$ cat src/rtl/alu_sequencer.sv
// Command-level front end for the shared-bus ALU: sequences operand writes and the execute op,
// captures the result from the bus, and caches the operand values last written to R0/R1.

typedef enum logic [2:0] {
  ALU_NOP      = 3'd0,
  ALU_WRITE_R0 = 3'd1,
  ALU_WRITE_R1 = 3'd2,
  ALU_READ_R0  = 3'd3,
  ALU_READ_R1  = 3'd4,
  ALU_ADD      = 3'd5,
  ALU_SUB      = 3'd6,
  ALU_INC      = 3'd7
} alu_op_t;

module alu_sequencer #(
  parameter int WIDTH    = 8,
  parameter bit CACHE_EN = 1'b1
) (
  input  logic             clock,
  input  logic             n_reset,
  input  logic             req_valid,
  output logic             req_ready,
  input  logic [1:0]       req_cmd,
  input  logic [WIDTH-1:0] req_a,
  input  logic [WIDTH-1:0] req_b,
  output alu_op_t          op,
  output logic             bus_oe,
  output logic [WIDTH-1:0] bus_out,
  input  logic [WIDTH-1:0] bus_in,
  output logic             rsp_valid,
  input  logic             rsp_ready,
  output logic [WIDTH-1:0] rsp_data
);

  typedef enum logic [2:0] {IDLE, LOAD_R0, LOAD_R1, EXEC, RESP} state_t;

  localparam logic [1:0] CMD_ADD  = 2'd0;
  localparam logic [1:0] CMD_SUB  = 2'd1;
  localparam logic [1:0] CMD_INC  = 2'd2;
  localparam logic [1:0] CMD_PASS = 2'd3;

  state_t           state, state_nxt;
  alu_op_t          op_nxt;
  logic             bus_oe_nxt;
  logic [WIDTH-1:0] bus_out_nxt;

  logic [1:0]       cmd_q;
  logic [WIDTH-1:0] a_q, b_q;
  logic             need_r1_q;

  logic [WIDTH-1:0] r0_cache, r1_cache;
  logic             r0_cache_vld, r1_cache_vld;

  logic accept, r0_hit, r1_hit, need_r0, need_r1;

  function automatic alu_op_t exec_op(input logic [1:0] cmd);
    case (cmd)
      CMD_ADD: exec_op = ALU_ADD;
      CMD_SUB: exec_op = ALU_SUB;
      CMD_INC: exec_op = ALU_INC;
      default: exec_op = ALU_READ_R0;
    endcase
  endfunction

  // Ready is withheld while reset is asserted even though the state already reads IDLE.
  assign req_ready = (state == IDLE) && n_reset;
  assign accept    = req_valid && (state == IDLE);

  assign r0_hit  = CACHE_EN && r0_cache_vld && (r0_cache == req_a);
  assign r1_hit  = CACHE_EN && r1_cache_vld && (r1_cache == req_b);
  assign need_r0 = (req_cmd != CMD_INC) && !r0_hit;
  assign need_r1 = (req_cmd != CMD_PASS) && !r1_hit;

  always_comb begin
    state_nxt   = state;
    op_nxt      = ALU_NOP;
    bus_oe_nxt  = 1'b0;
    bus_out_nxt = '0;
    case (state)
      IDLE: begin
        if (accept) begin
          if (need_r0) begin
            state_nxt   = LOAD_R0;
            op_nxt      = ALU_WRITE_R0;
            bus_oe_nxt  = 1'b1;
            bus_out_nxt = req_a;
          end else if (need_r1) begin
            state_nxt   = LOAD_R1;
            op_nxt      = ALU_WRITE_R1;
            bus_oe_nxt  = 1'b1;
            bus_out_nxt = req_b;
          end else begin
            state_nxt = EXEC;
            op_nxt    = exec_op(req_cmd);
          end
        end
      end
      LOAD_R0: begin
        if (need_r1_q) begin
          state_nxt   = LOAD_R1;
          op_nxt      = ALU_WRITE_R1;
          bus_oe_nxt  = 1'b1;
          bus_out_nxt = b_q;
        end else begin
          state_nxt = EXEC;
          op_nxt    = exec_op(cmd_q);
        end
      end
      LOAD_R1: begin
        state_nxt = EXEC;
        op_nxt    = exec_op(cmd_q);
      end
      EXEC: state_nxt = RESP;
      RESP: if (rsp_ready) state_nxt = IDLE;
      default: state_nxt = IDLE;
    endcase
  end

  // Outputs are registered alongside the state so they always describe the current state.
  always_ff @(posedge clock or negedge n_reset) begin
    if (!n_reset) begin
      state   <= IDLE;
      op      <= ALU_NOP;
      bus_oe  <= 1'b0;
      bus_out <= '0;
    end else begin
      state   <= state_nxt;
      op      <= op_nxt;
      bus_oe  <= bus_oe_nxt;
      bus_out <= bus_out_nxt;
    end
  end

  always_ff @(posedge clock or negedge n_reset) begin
    if (!n_reset) begin
      cmd_q     <= CMD_ADD;
      a_q       <= '0;
      b_q       <= '0;
      need_r1_q <= 1'b0;
    end else if (accept) begin
      cmd_q     <= req_cmd;
      a_q       <= req_a;
      b_q       <= req_b;
      need_r1_q <= need_r1;
    end
  end

  // The cache follows the ALU registers, which capture the bus on the edge leaving a LOAD state.
  always_ff @(posedge clock or negedge n_reset) begin
    if (!n_reset) begin
      r0_cache     <= '0;
      r1_cache     <= '0;
      r0_cache_vld <= 1'b0;
      r1_cache_vld <= 1'b0;
    end else begin
      if (state == LOAD_R0) begin
        r0_cache     <= a_q;
        r0_cache_vld <= 1'b1;
      end
      if (state == LOAD_R1) begin
        r1_cache     <= b_q;
        r1_cache_vld <= 1'b1;
      end
    end
  end

  always_ff @(posedge clock or negedge n_reset) begin
    if (!n_reset) begin
      rsp_valid <= 1'b0;
      rsp_data  <= '0;
    end else if (state == EXEC) begin
      rsp_valid <= 1'b1;
      rsp_data  <= bus_in;
    end else if ((state == RESP) && rsp_ready) begin
      rsp_valid <= 1'b0;
    end
  end

endmodule
$ cat config.mk
export PLATFORM = asap7
export DESIGN_NAME = alu_sequencer
export DESIGN_NICKNAME = d
export VERILOG_FILES = /design/src/rtl/alu_sequencer.sv
export SDC_FILE = /design/constraint.sdc
export NUM_CORES = 1
export LEC_CHECK = 0
export BUFFER_PORTS_ARGS = -buffer_cell BUFx2_ASAP7_75t_R
export CELL_PAD_IN_SITES_DETAIL_PLACEMENT = 0
export CELL_PAD_IN_SITES_GLOBAL_PLACEMENT = 2
export CORE_UTILIZATION = 30
export CORNER = TC
export CTS_BUF_LIST = BUFx4_ASAP7_75t_R BUFx8_ASAP7_75t_R
export CTS_CLUSTER_SIZE = 24
export DETAILED_ROUTE_END_ITERATION = 8
export GPL_TIMING_DRIVEN = 0
export PLACE_DENSITY_LB_ADDON = 0.1
export RECOVER_POWER = 25
export SLEW_MARGIN = 5
export SYNTH_ARGS = -nofsm -noshare
export SYNTH_HDL_FRONTEND = slang
export SYNTH_SLANG_ARGS = --single-unit
$ cat constraint.sdc
# times in ps, capacitances in fF
create_clock -name clock -period 410 [get_ports clock]
set_input_delay 82 -clock clock [delete_from_list [all_inputs] [get_ports clock]]
set_output_delay 82 -clock clock [all_outputs]
set_load 1 [all_outputs]
---- After elaboration in Yosys (flattened, before gate mapping) ----
Cells that the tools add are included.
operators by class
  add/sub/neg operators ................... 0
  multiplexer cells ....................... 25
  shift-type cells ........................ 0
  magnitude comparators ................... 0
  div/mod/pow operators ................... 0
  multipliers ............................. 0
  equality and inequality tests ........... 14
  bitwise operators ....................... 0
  reduce and logical (&&, ||, !) cells .... 14
operators by type and width
  kind                                                                   count
  8-bit two-way mux                                                      4
  3-bit case mux with 3 select lines                                     3
  3-bit two-way mux                                                      6
  8-bit equality test                                                    2
  8-bit case mux with 2 select lines                                     1
  3-bit case mux with 5 select lines                                     1
  1-bit two-way mux                                                      8
  2-bit inequality test, second input constant                           4
  1-bit logical AND                                                      7
  3-bit by 2-bit equality test with 1-bit output, second input constant  2
  2-bit by 1-bit equality test with 1-bit output, second input constant  2
  2-bit equality test, second input constant                             2
  2-bit logical NOT                                                      2
  3-bit by 1-bit equality test with 1-bit output, second input constant  1
  3-bit equality test, second input constant                             1
  3-bit logical NOT                                                      1
  1-bit logical NOT                                                      2
  2-bit two-way mux                                                      1
  1-bit case mux with 2 select lines                                     1
  2-bit AND reduction                                                    1
  2-bit nonzero test                                                     1
word-level totals
  register bits after elaboration ......... 61
  output and inout bits ................... 22
  bits in read-only memories .............. 0
  bits in latches ......................... 0
  RAM bits ................................ 0
  word-level logic and storage cells ...... 67
  memories kept ........................... 0

---- Longest topological paths before layout ----
Gate-level depths: netlist of the first run.
  word-level depth ........................ 8
  gate-level depth with buffers ........... 6
  mapped depth without buffers ............ 5

---- Worst setup path after synthesis of the first run ----
Ideal clock, no wire load.
  path kind ............................... input-to-reg
  from .................................... input port req_a[2]
  to ...................................... register bus_out[0]
  buffers on the path ..................... 0
  setup slack ............................. 150.7 ps
  data arrival time ....................... 240.3 ps
  setup time .............................. 19.0 ps
  cell stages on the path ................. 5
  cell sequence ........................... XOR2x2 AND5x1 AO22x2 AND3x4 AO21x1
between the ends
  longest elaborated chain between the ends .. 7
ends and longest elaborated chain
  what                                line  text
  start, declared                     24    input logic [WIDTH-1:0] req_a,
  8-bit equality test                 69    assign r0_hit = CACHE_EN && r0_cache_vld && (r0_cache == req_a);
  1-bit logical AND                   69
  1-bit logical NOT                   71    assign need_r0 = (req_cmd != CMD_INC) && !r0_hit;
  1-bit logical AND                   71
  8-bit two-way mux                   82    if (need_r0) begin
  8-bit two-way mux                   81    if (accept) begin
  8-bit case mux with 2 select lines  79    case (state)
  via bus_out_nxt[0]                  45    logic [WIDTH-1:0] bus_out_nxt;
  end signal, assigned                130   bus_out <= bus_out_nxt;
  end, declared                       28    output logic [WIDTH-1:0] bus_out,
The timed path passes the listed nets, and every way through them passes these cells.
A chain may end at the register's enable or synchronous reset.

---- Final worst setup path of the first run ----
  from .................................... register state[2]
  to ...................................... output port req_ready
between the ends
  longest elaborated chain between the ends .. 2
ends and longest elaborated chain
  what                    line  text
  start, declared         42    state_t state, state_nxt;
  start signal, assigned  127   state <= state_nxt;
  3-bit logical NOT       66    assign req_ready = (state == IDLE) && n_reset;
  1-bit logical AND       66
  end, declared           22    output logic req_ready,
No other way between the ends.

==> results of run 1 <==
==> critical path: stages, from the launching register on <==
cell,delay (ps)
DFFASRHQNx1,80
AND3x1,50
BUFx2,43
AND2x2,27
BUFx2,19
==> logic make-up after synthesis <==
kind of cell | share of synthesized area, %
AOI/OAI and AO/OA | 20.1
and+or+nand+nor | 15.3
DFF | 54.4
buffers and inverters | 5.52
xor gates and xnor gates | 4.63
other | 0.103
==> layout by cell type, fill, tap and decap left out, types with 2 or more instances in the layout <==
master	n
AND2x2	14
AND3x1	15
AO21x1	36
AO221x1	3
AO32x1	8
AOI21x1	12
BUFx2	62
BUFx4	12
BUFx8	2
DFFASRHQNx1	61
INVx1	37
NAND2x1	16
NOR2x1	16
OA21x2	13
OAI21x1	3
OR3x1	4
OR4x1	3
TIEHIx1	61
XNOR2x1	3
XNOR2x2	3
XOR2x2	6
==> metrics by stage <==
stage	instances	total power, uW
6_report	488	850
3_3_place_gp	471	727
5_1_grt	488	890
2_1_floorplan	334	646
3_5_place_dp	471	728
4_1_cts	486	857
==> how the worst min path moves through the flow <==
| stage | startpoint | end | cells past startpoint |
|---|---|---|---|
| finish | n_reset | r1_cache[4] | 1 |
| detailed placement | r1_cache_vld | r1_cache_vld | 1 |
| global placement | r1_cache_vld | r1_cache_vld | 1 |
| global route | n_reset | r1_cache[4] | 1 |
| CTS | bus_in[0] | rsp_data[0] | 2 |
| floorplan | r1_cache_vld | r1_cache_vld | 1 |
==> state kept, by name, summed over array words and instances (netlist names) <==
register and count:
a_q 8, b_q 8, bus_oe 1, bus_out 8, cmd_q 2, need_r1_q 1
op 3, r0_cache 8, r0_cache_vld 1, r1_cache 8, r1_cache_vld 1, rsp_data 8
rsp_valid 1, state 3
==> area by class of cell <==
| class | instances | area (um^2) |
|---|---|---|
| Tie cell | 61 | 2.67 |
| Buffer | 10 | 0.729 |
| Tap cell | 86 | 2.51 |
| Clock buffer | 14 | 1.57 |
| Multi-Input combinational cell | 165 | 17.0 |
| Inverter | 37 | 1.62 |
| Clock inverter | 1 | 0.0729 |
| Fill cell | 743 | 84.0 |
| Timing Repair Buffer | 53 | 4.05 |
| Sequential cell | 61 | 23.1 |
==> power groups by stage <==
stage / Combinational (uW) / Clock, uW / Sequential (uW)
2_1_floorplan: 301 / 0 / 345
3_3_place_gp: 376 / 0 / 351
3_5_place_dp: 376 / 0 / 351
4_1_cts: 378 / 133 / 347
5_1_grt: 399 / 139 / 352
6_report: 375 / 129 / 346
==> routing by layer <==
layer | vias to the layer above | track usage (%)
M1 | 1100 | -
M2 | 1664 | 14.7
M3 | 122 | 10.7
M7 | - | 0
M5 | 0 | 3.51
M4 | 41 | 1.93
M6 | 0 | 0
==> flow_metrics.env, run 1 <==
export IMPL_status="finished clean"
export IMPL_synth_most_common_cell="DFFASRHQNx1"
export IMPL_drt_first_pass_iters=3
export IMPL_tightest_slew_ps=117
export IMPL_setup_ws_ps=44.2
export IMPL_cp_required_ps=328
export IMPL_wl_per_cell_um=1.92
export IMPL_grt_pass1_vias=2743
export IMPL_final_area_um2=53.3
export IMPL_yosys_area_top_type="DFFASRHQNx1"
export IMPL_start_util_pct=31.0
export IMPL_yosysTopAreaCellShare_pct=54.4
export IMPL_ys_seq_area_share_pct=54.4
export IMPL_period_minus_slack_ps=366
export IMPL_crit_path_end="req_ready"
export IMPL_r2r_cells=5
export IMPL_via_per_inst=6.00
export IMPL_synthTopCellsByArea="DFFASRHQNx1, AO21x1, INVx1, AOI21x1, NAND2x1"
export IMPL_dp_hpwl_um=649
export IMPL_netlist_area_um2=42.5
export IMPL_maxCapViolCount=0
export IMPL_min_period_over_period_pct=89.2
export IMPL_setup_viol=0
export IMPL_rows=43
export IMPL_switching_share_pct=35.2
export IMPL_drtAntennaViolNets=0
export IMPL_grt_overflow_total=0
export IMPL_synthCells=274
export IMPL_yosys_warnings=1
export IMPL_ir_drop_uv=3290
export IMPL_maxSlewHeadroom_pct=63.4
export IMPL_numPortBuffers=51
export IMPL_worstPathMaxFanout=10
export IMPL_place_area_um2=51.4
export IMPL_postCtsHoldBufs=0
export IMPL_p_leak_uw=0.0330
export IMPL_hold_path_class="input port to async pin"
export IMPL_fin_hold_ws_ps=26.1
export IMPL_drt_wl_total_um=935
export IMPL_vias=2927
export IMPL_start_kind="flop"
export IMPL_power_density_mw_per_mm2=15900
export IMPL_r2r_start="state[0]"
export IMPL_nets=428
export IMPL_die_w_um=13.9
export IMPL_synth_seq_cells=61
export IMPL_gp_congestion=0.521
export IMPL_fin_tns_setup_ps=0
export IMPL_rsz0062_at_grt="false"
export IMPL_drt_initial_drc_count=43
export IMPL_net_switching_power_uw=299
export IMPL_synthArstFlopShare_pct=100
export IMPL_synth_area_per_cell_um2=0.155
export IMPL_cts_setup_buffers=0
export IMPL_clock_latency_ps=62
export IMPL_p_int_uw=551
export IMPL_combPwrFrac_pct=44.1
export IMPL_r2r_setup_slack_ps=121
export IMPL_die_area_um2=193
export IMPL_track_usage_pct=6.21
export IMPL_synth_common_cells="DFFASRHQNx1, INVx1, AO21x1, NAND2x1, NOR2x1"
export IMPL_hold_violations=0
export IMPL_htreeDepth=3
export IMPL_ios=52
export IMPL_power_frac_seq_pct=40.7
export IMPL_final_max_slew_viol_count=0
export IMPL_cts_tree="built"
export IMPL_cts_resized=0
export IMPL_clockBufferDepth=2
export IMPL_synth_cell_types=29
export IMPL_topRoutingLayerUsed="M5"
export IMPL_place_ws_ps=50.5
export IMPL_clk_pin_slew_ps=20
export IMPL_wl_m4_um=55
export IMPL_final_util_pct=38.9
export IMPL_core_area_um2=137
export IMPL_drc_errors=0
export IMPL_end_kind="output port"
export IMPL_grt_pass1_wl_um=1450
export IMPL_skew_ps=4.26
export IMPL_pwr_share_clk_pct=15.2
export IMPL_critPathArrivalTime_ps=284
export IMPL_grt_max_degree=63
export IMPL_numCtsBuffers=9
export IMPL_wl_m2_um=421
export IMPL_drive_gt1_share_pct=29.6
export IMPL_wl_m3_um=407
export IMPL_path_class="flop to output port"
export IMPL_startpoint="state[2]"
export IMPL_synth_main_ff_cell="DFFASRHQNx1"
export IMPL_cts_root_buf="BUFx4"
export IMPL_worstReg2RegEnd="bus_out[2]"
export IMPL_antennaDiodeCount=0
export IMPL_fmax_mhz=2730
export IMPL_die_height_um=13.9
export IMPL_clock_sinks=61
export IMPL_area_growth_pct=25.5
Note: power is estimated with default switching activity, not from simulation.
==> run 2, diff against run 1 <==
--- a/config.mk
+++ b/config.mk
@@ -5,7 +5,7 @@
 export SDC_FILE = /design/constraint.sdc
 export NUM_CORES = 1
 export LEC_CHECK = 0
-export BUFFER_PORTS_ARGS = -buffer_cell BUFx2_ASAP7_75t_R
+export BUFFER_PORTS_ARGS = -buffer_cell BUFx3_ASAP7_75t_R
 export CELL_PAD_IN_SITES_DETAIL_PLACEMENT = 0
 export CELL_PAD_IN_SITES_GLOBAL_PLACEMENT = 2
 export CORE_UTILIZATION = 30
==> run 2 against run 1 <==
  * Non-clock buffer count is 2 lower
  * Cell area hardly changed
  * Combinational power is 3% higher
  * Critical path depth stayed put
  * Worst setup slack better by 1.6 ps
  * Die area stayed put
  * Cell count is 1.0% lower
  * Critical endpoint unchanged
  * Largest cell class unchanged
  * Largest power group unchanged
  * Highest routed layer unchanged
==> flow_metrics.env, run 2 (synthesis gave the netlist of run 1 again) <==
export IMPL_drc_errors=0
export IMPL_r2r_setup_slack_ps=119
export IMPL_cpLargestDelayFamily="flip-flops"
export IMPL_core_area_um2=137
export IMPL_cts_tree="built"
export IMPL_wl_m3_um=412
export IMPL_via_per_inst=6.03
export IMPL_cp_buffers_inverters=2
export IMPL_critPathArrivalTime_ps=282
export IMPL_crit_chain="AND3x1 -> BUFx2 -> AND2x2 -> BUFx3"
export IMPL_grt_pass1_vias=2772
export IMPL_worstPathMaxFanout=10
export IMPL_antennaDiodeCount=0
export IMPL_area_growth_pct=25.4
export IMPL_die_w_um=13.9
export IMPL_drive_gt1_share_pct=28.7
export IMPL_critPathMaxStageDelay_ps=82
export IMPL_drt_wl_total_um=931
export IMPL_cts_root_buf="BUFx4"
export IMPL_wl_per_cell_um=1.93
export IMPL_mostFrequentLayoutCells="DFFASRHQNx1, TIEHIx1, BUFx3"
export IMPL_die_area_um2=193
export IMPL_numCtsBuffers=9
export IMPL_postCtsHoldBufs=0
export IMPL_drtAntennaViolNets=0
export IMPL_dp_hpwl_um=658
export IMPL_nets=426
export IMPL_grt_pass1_wl_um=1450
export IMPL_cts_setup_buffers=0
export IMPL_fin_hold_ws_ps=38.6
export IMPL_hold_path_class="input port to flop"
export IMPL_grt_overflow_total=0
export IMPL_gp_congestion=0.523
export IMPL_p_total_uw=839
export IMPL_nFillCells=735
export IMPL_maxSlewHeadroom_pct=12.9
export IMPL_path_class="flop to output port"
export IMPL_tightest_slew_ps=279
export IMPL_vias=2914
export IMPL_start_util_pct=31.0
export IMPL_grt_max_degree=63
export IMPL_start_kind="flop"
export IMPL_cts_resized=0
export IMPL_power_density_mw_per_mm2=15700
export IMPL_fin_tns_setup_ps=0
export IMPL_ir_drop_uv=3360
export IMPL_final_max_slew_viol_count=0
export IMPL_wl_m2_um=411
export IMPL_ios=52
export IMPL_slowest_stage="DFFASRHQNx1"
export IMPL_fmax_mhz=2750
export IMPL_status="finished clean"
export IMPL_wl_m4_um=61
export IMPL_htreeDepth=3
export IMPL_cp_required_ps=328
export IMPL_rows=43
export IMPL_hold_violations=0
export IMPL_track_usage_pct=6.19
export IMPL_drt_first_pass_iters=3
export IMPL_min_period_over_period_pct=88.8
export IMPL_skew_ps=4.01
export IMPL_p_leak_uw=0.0339
export IMPL_clk_pin_slew_ps=19
export IMPL_rsz0062_at_grt="false"
export IMPL_drt_initial_drc_count=60
export IMPL_clock_latency_ps=61
export IMPL_clockBufferDepth=2
export IMPL_end_kind="output port"
export IMPL_setup_viol=0
export IMPL_numPortBuffers=51
export IMPL_clock_sinks=61
export IMPL_maxCapViolCount=0
export IMPL_die_height_um=13.9
export IMPL_period_minus_slack_ps=364
==> run 2: metal layers <==
layer,vias to the layer above,share of wire [%],GRT usage [%]
M1,1094,-,-
M3,125,44,11.0
M4,40,6.6,2.05
M7,-,0,0
M2,1655,44,14.6
M5,0,4.9,3.13
M6,0,0,0
==> run 2: worst paths after layout <==
path	startpoint	to	cells after the start
setup / recovery	state[2]	req_ready	4
hold / removal	bus_in[0]	rsp_data[0]	2
setup reg to reg	state[2]	bus_out[6]	5
hold reg to reg	r0_cache_vld	r0_cache_vld	1
max in group asynchronous	n_reset	rsp_valid	1
min in group asynchronous	n_reset	b_q[4]	1
==> run 2: metrics by stage <==
| step | instances | util (%) | worst slack (ps) | cell area, um^2 |
|---|---|---|---|---|
| 2_1_floorplan | 334 | - | 151 | 45.1 |
| 3_3_place_gp | 471 | 38.0 | 95.6 | 52.1 |
| 3_5_place_dp | 471 | 38.0 | 95.4 | 52.1 |
| 4_1_cts | 483 | 38.8 | 44.0 | 53.3 |
| 5_1_grt | 483 | 38.8 | 32.8 | 53.3 |
| 6_report | 483 | 38.8 | 45.8 | 53.3 |
==> run 2: final cells by class <==
class                      instances  area [um^2]  share of cell area [%]
clock buffer                      12         1.22                    2.30
timing repair buffer              51         4.45                    8.34
tie                               61         2.67                    5.00
multi-input combinational        165         17.0                    31.9
buffer                            10        0.729                    1.37
sequential                        61         23.1                    43.4
inverter                          37         1.62                    3.04
tap                               86         2.51                    4.70
==> run 2: power by group <==
| part | switching [uW] | internal [uW] | leakage [uW] |
|---|---|---|---|
| Sequential | 57.8 | 288 | 0.0105 |
| Combinational | 181 | 204 | 0.0220 |
| Clock | 55.9 | 52.2 | 0.00143 |
| Total | 295 | 544 | 0.0339 |
==> run 3, diff against run 2 <==
--- a/config.mk
+++ b/config.mk
@@ -8,6 +8,7 @@
 export BUFFER_PORTS_ARGS = -buffer_cell BUFx3_ASAP7_75t_R
 export CELL_PAD_IN_SITES_DETAIL_PLACEMENT = 0
 export CELL_PAD_IN_SITES_GLOBAL_PLACEMENT = 2
+export CORE_ASPECT_RATIO = 2
 export CORE_UTILIZATION = 30
 export CORNER = TC
 export CTS_BUF_LIST = BUFx4_ASAP7_75t_R BUFx8_ASAP7_75t_R
==> run 3 against run 2 <==
  * Sequential power barely moved
  * Sequential share of layout area fell by 1.1 points
  * Clock power rose by 10%
  * Critical path depth did not move
  * Non-clock buffer count did not move
  * Combinational power barely moved
  * Cell area rose by 2.6%
  * Fmax fell by 1.7%
  * Register-to-register slack got worse by 6 ps
  * Wire length rose by 2.5%
  * Die area rose by 1.5%
==> flow_metrics.env, run 3 (synthesis gave the netlist of run 1 again) <==
export IMPL_start_kind="flop"
export IMPL_maxSlewHeadroom_pct=7.57
export IMPL_r2r_start="state[2]"
export IMPL_cts_tree="built"
export IMPL_hold_path_class="input port to flop"
export IMPL_wl_per_cell_um=1.82
export IMPL_mostFrequentLayoutCells="DFFASRHQNx1, TIEHIx1, BUFx3"
export IMPL_track_usage_pct=6.18
export IMPL_critPathArrivalTime_ps=289
export IMPL_seqCellArea_um2=23.1
export IMPL_maxCapViolCount=0
export IMPL_wl_m4_um=55
export IMPL_grt_max_degree=63
export IMPL_multi_input_area_um2=17.0
export IMPL_nFillCells=739
export IMPL_min_path_cells=2
export IMPL_start_util_pct=30.3
export IMPL_cts_root_buf="BUFx4"
export IMPL_ir_drop_uv=2680
export IMPL_dp_hpwl_um=686
export IMPL_wl_m2_um=367
export IMPL_fmax_mhz=2700
export IMPL_die_height_um=18.8
export IMPL_status="finished clean"
export IMPL_nets=426
export IMPL_drtAntennaViolNets=0
export IMPL_grt_pass1_wl_um=1500
export IMPL_hold_path_startpoint="bus_in[5]"
export IMPL_fin_tns_setup_ps=0
export IMPL_antennaDiodeCount=0
export IMPL_clock_latency_ps=62
export IMPL_final_max_slew_viol_count=0
export IMPL_period_minus_slack_ps=371
export IMPL_p_leak_uw=0.0342
export IMPL_end_kind="output port"
export IMPL_r2r_setup_slack_ps=114
export IMPL_setup_viol=0
export IMPL_clockBufferDepth=2
export IMPL_skew_ps=4.28
export IMPL_area_growth_pct=28.7
export IMPL_r2r_cells=5
export IMPL_drc_errors=0
export IMPL_setup_ws_ps=39.5
export IMPL_gp_congestion=0.521
export IMPL_postCtsHoldBufs=0
export IMPL_power_density_mw_per_mm2=15600
export IMPL_die_w_um=10.4
export IMPL_drt_wl_total_um=954
export IMPL_min_period_over_period_pct=90.4
export IMPL_worstPathMaxFanout=10
export IMPL_core_area_um2=140
export IMPL_clock_sinks=61
export IMPL_tightest_slew_ps=296
export IMPL_drt_initial_drc_count=47
export IMPL_via_per_inst=5.67
export IMPL_cp_required_ps=328
export IMPL_numPortBuffers=51
export IMPL_path_class="flop to output port"
export IMPL_vias=2975
export IMPL_cts_setup_buffers=0
export IMPL_whs_endpoint="rsp_data[5]"
export IMPL_worstReg2RegEnd="bus_out[6]"
export IMPL_grt_pass1_vias=2892
export IMPL_ios=52
export IMPL_clk_pin_slew_ps=22
export IMPL_htreeDepth=3
export IMPL_hold_violations=0
export IMPL_wl_m3_um=491
export IMPL_numCtsBuffers=9
export IMPL_cts_resized=0
export IMPL_die_area_um2=196
export IMPL_grt_overflow_total=0
export IMPL_rsz0062_at_grt="false"
export IMPL_drive_gt1_share_pct=29.4
export IMPL_rows=62
export IMPL_place_ws_ps=99.6
export IMPL_drt_first_pass_iters=3
-- run 3: cell types whose count changed in the layout (fill, tap and decap cells not counted) --
cell   before  now
BUFx4      12   10
INVx3       0    1
BUFx8       0    1
INVx2       0    4
-- run 3: final cells by class --
cell class / instances / share of cell area (%)
buffer: 10 / 1.33
clock buffer: 11 / 2.19
clock inverter: 5 / 0.560
inverter: 37 / 2.96
multi-input combinational: 165 / 31.1
sequential: 61 / 42.3
tap: 124 / 6.61
tie: 61 / 4.88
timing repair buffer: 51 / 8.13
-- run 3: worst max-delay path: stages (launching register included) --
cell and delay, ps:
DFFASRHQNx1 82, AND3x1 51, BUFx2 44, AND2x2 28, BUFx3 18
-- run 3: per-layer routing --
metal / part of all wire [%] / track usage, % / up-vias
M5: 4.2 / 2.74 / 0
M7: 0 / 0 / -
M6: 0 / 0 / 0
M2: 38 / 12.9 / 1701
M4: 5.8 / 2.07 / 36
M1: - / - / 1097
M3: 51 / 12.5 / 141
-- run 3: worst max-delay path by stage --
stage / start / endpoint / slack, ps / cells past startpoint
floorplan: req_a[2] / bus_out[0] / 151 / 5
global placement: n_reset / req_ready / 99 / 3
detailed placement: n_reset / req_ready / 100 / 3
CTS: state[2] / req_ready / 40 / 4
global route: state[2] / req_ready / 29 / 4
finish: state[2] / req_ready / 39 / 4
-- run 3: stage by stage --
stage          instance area, um^2  hold slack, ps  power [uW]  instances  util [%]
2_1_floorplan                 45.1            53.8         646        334         -
3_3_place_gp                  53.2            57.0         739        509      38.0
3_5_place_dp                  53.2            57.8         741        509      38.0
4_1_cts                       54.7            34.5         859        525      39.1
5_1_grt                       54.7            31.0         889        525      39.0
6_report                      54.7            35.8         853        525      39.0
-- run 3: power by group --
part	total (uW)	internal (uW)	switching [uW]
combinational	387	204	183
sequential	347	288	58.5
clock	119	55.0	64.0
total	853	547	305
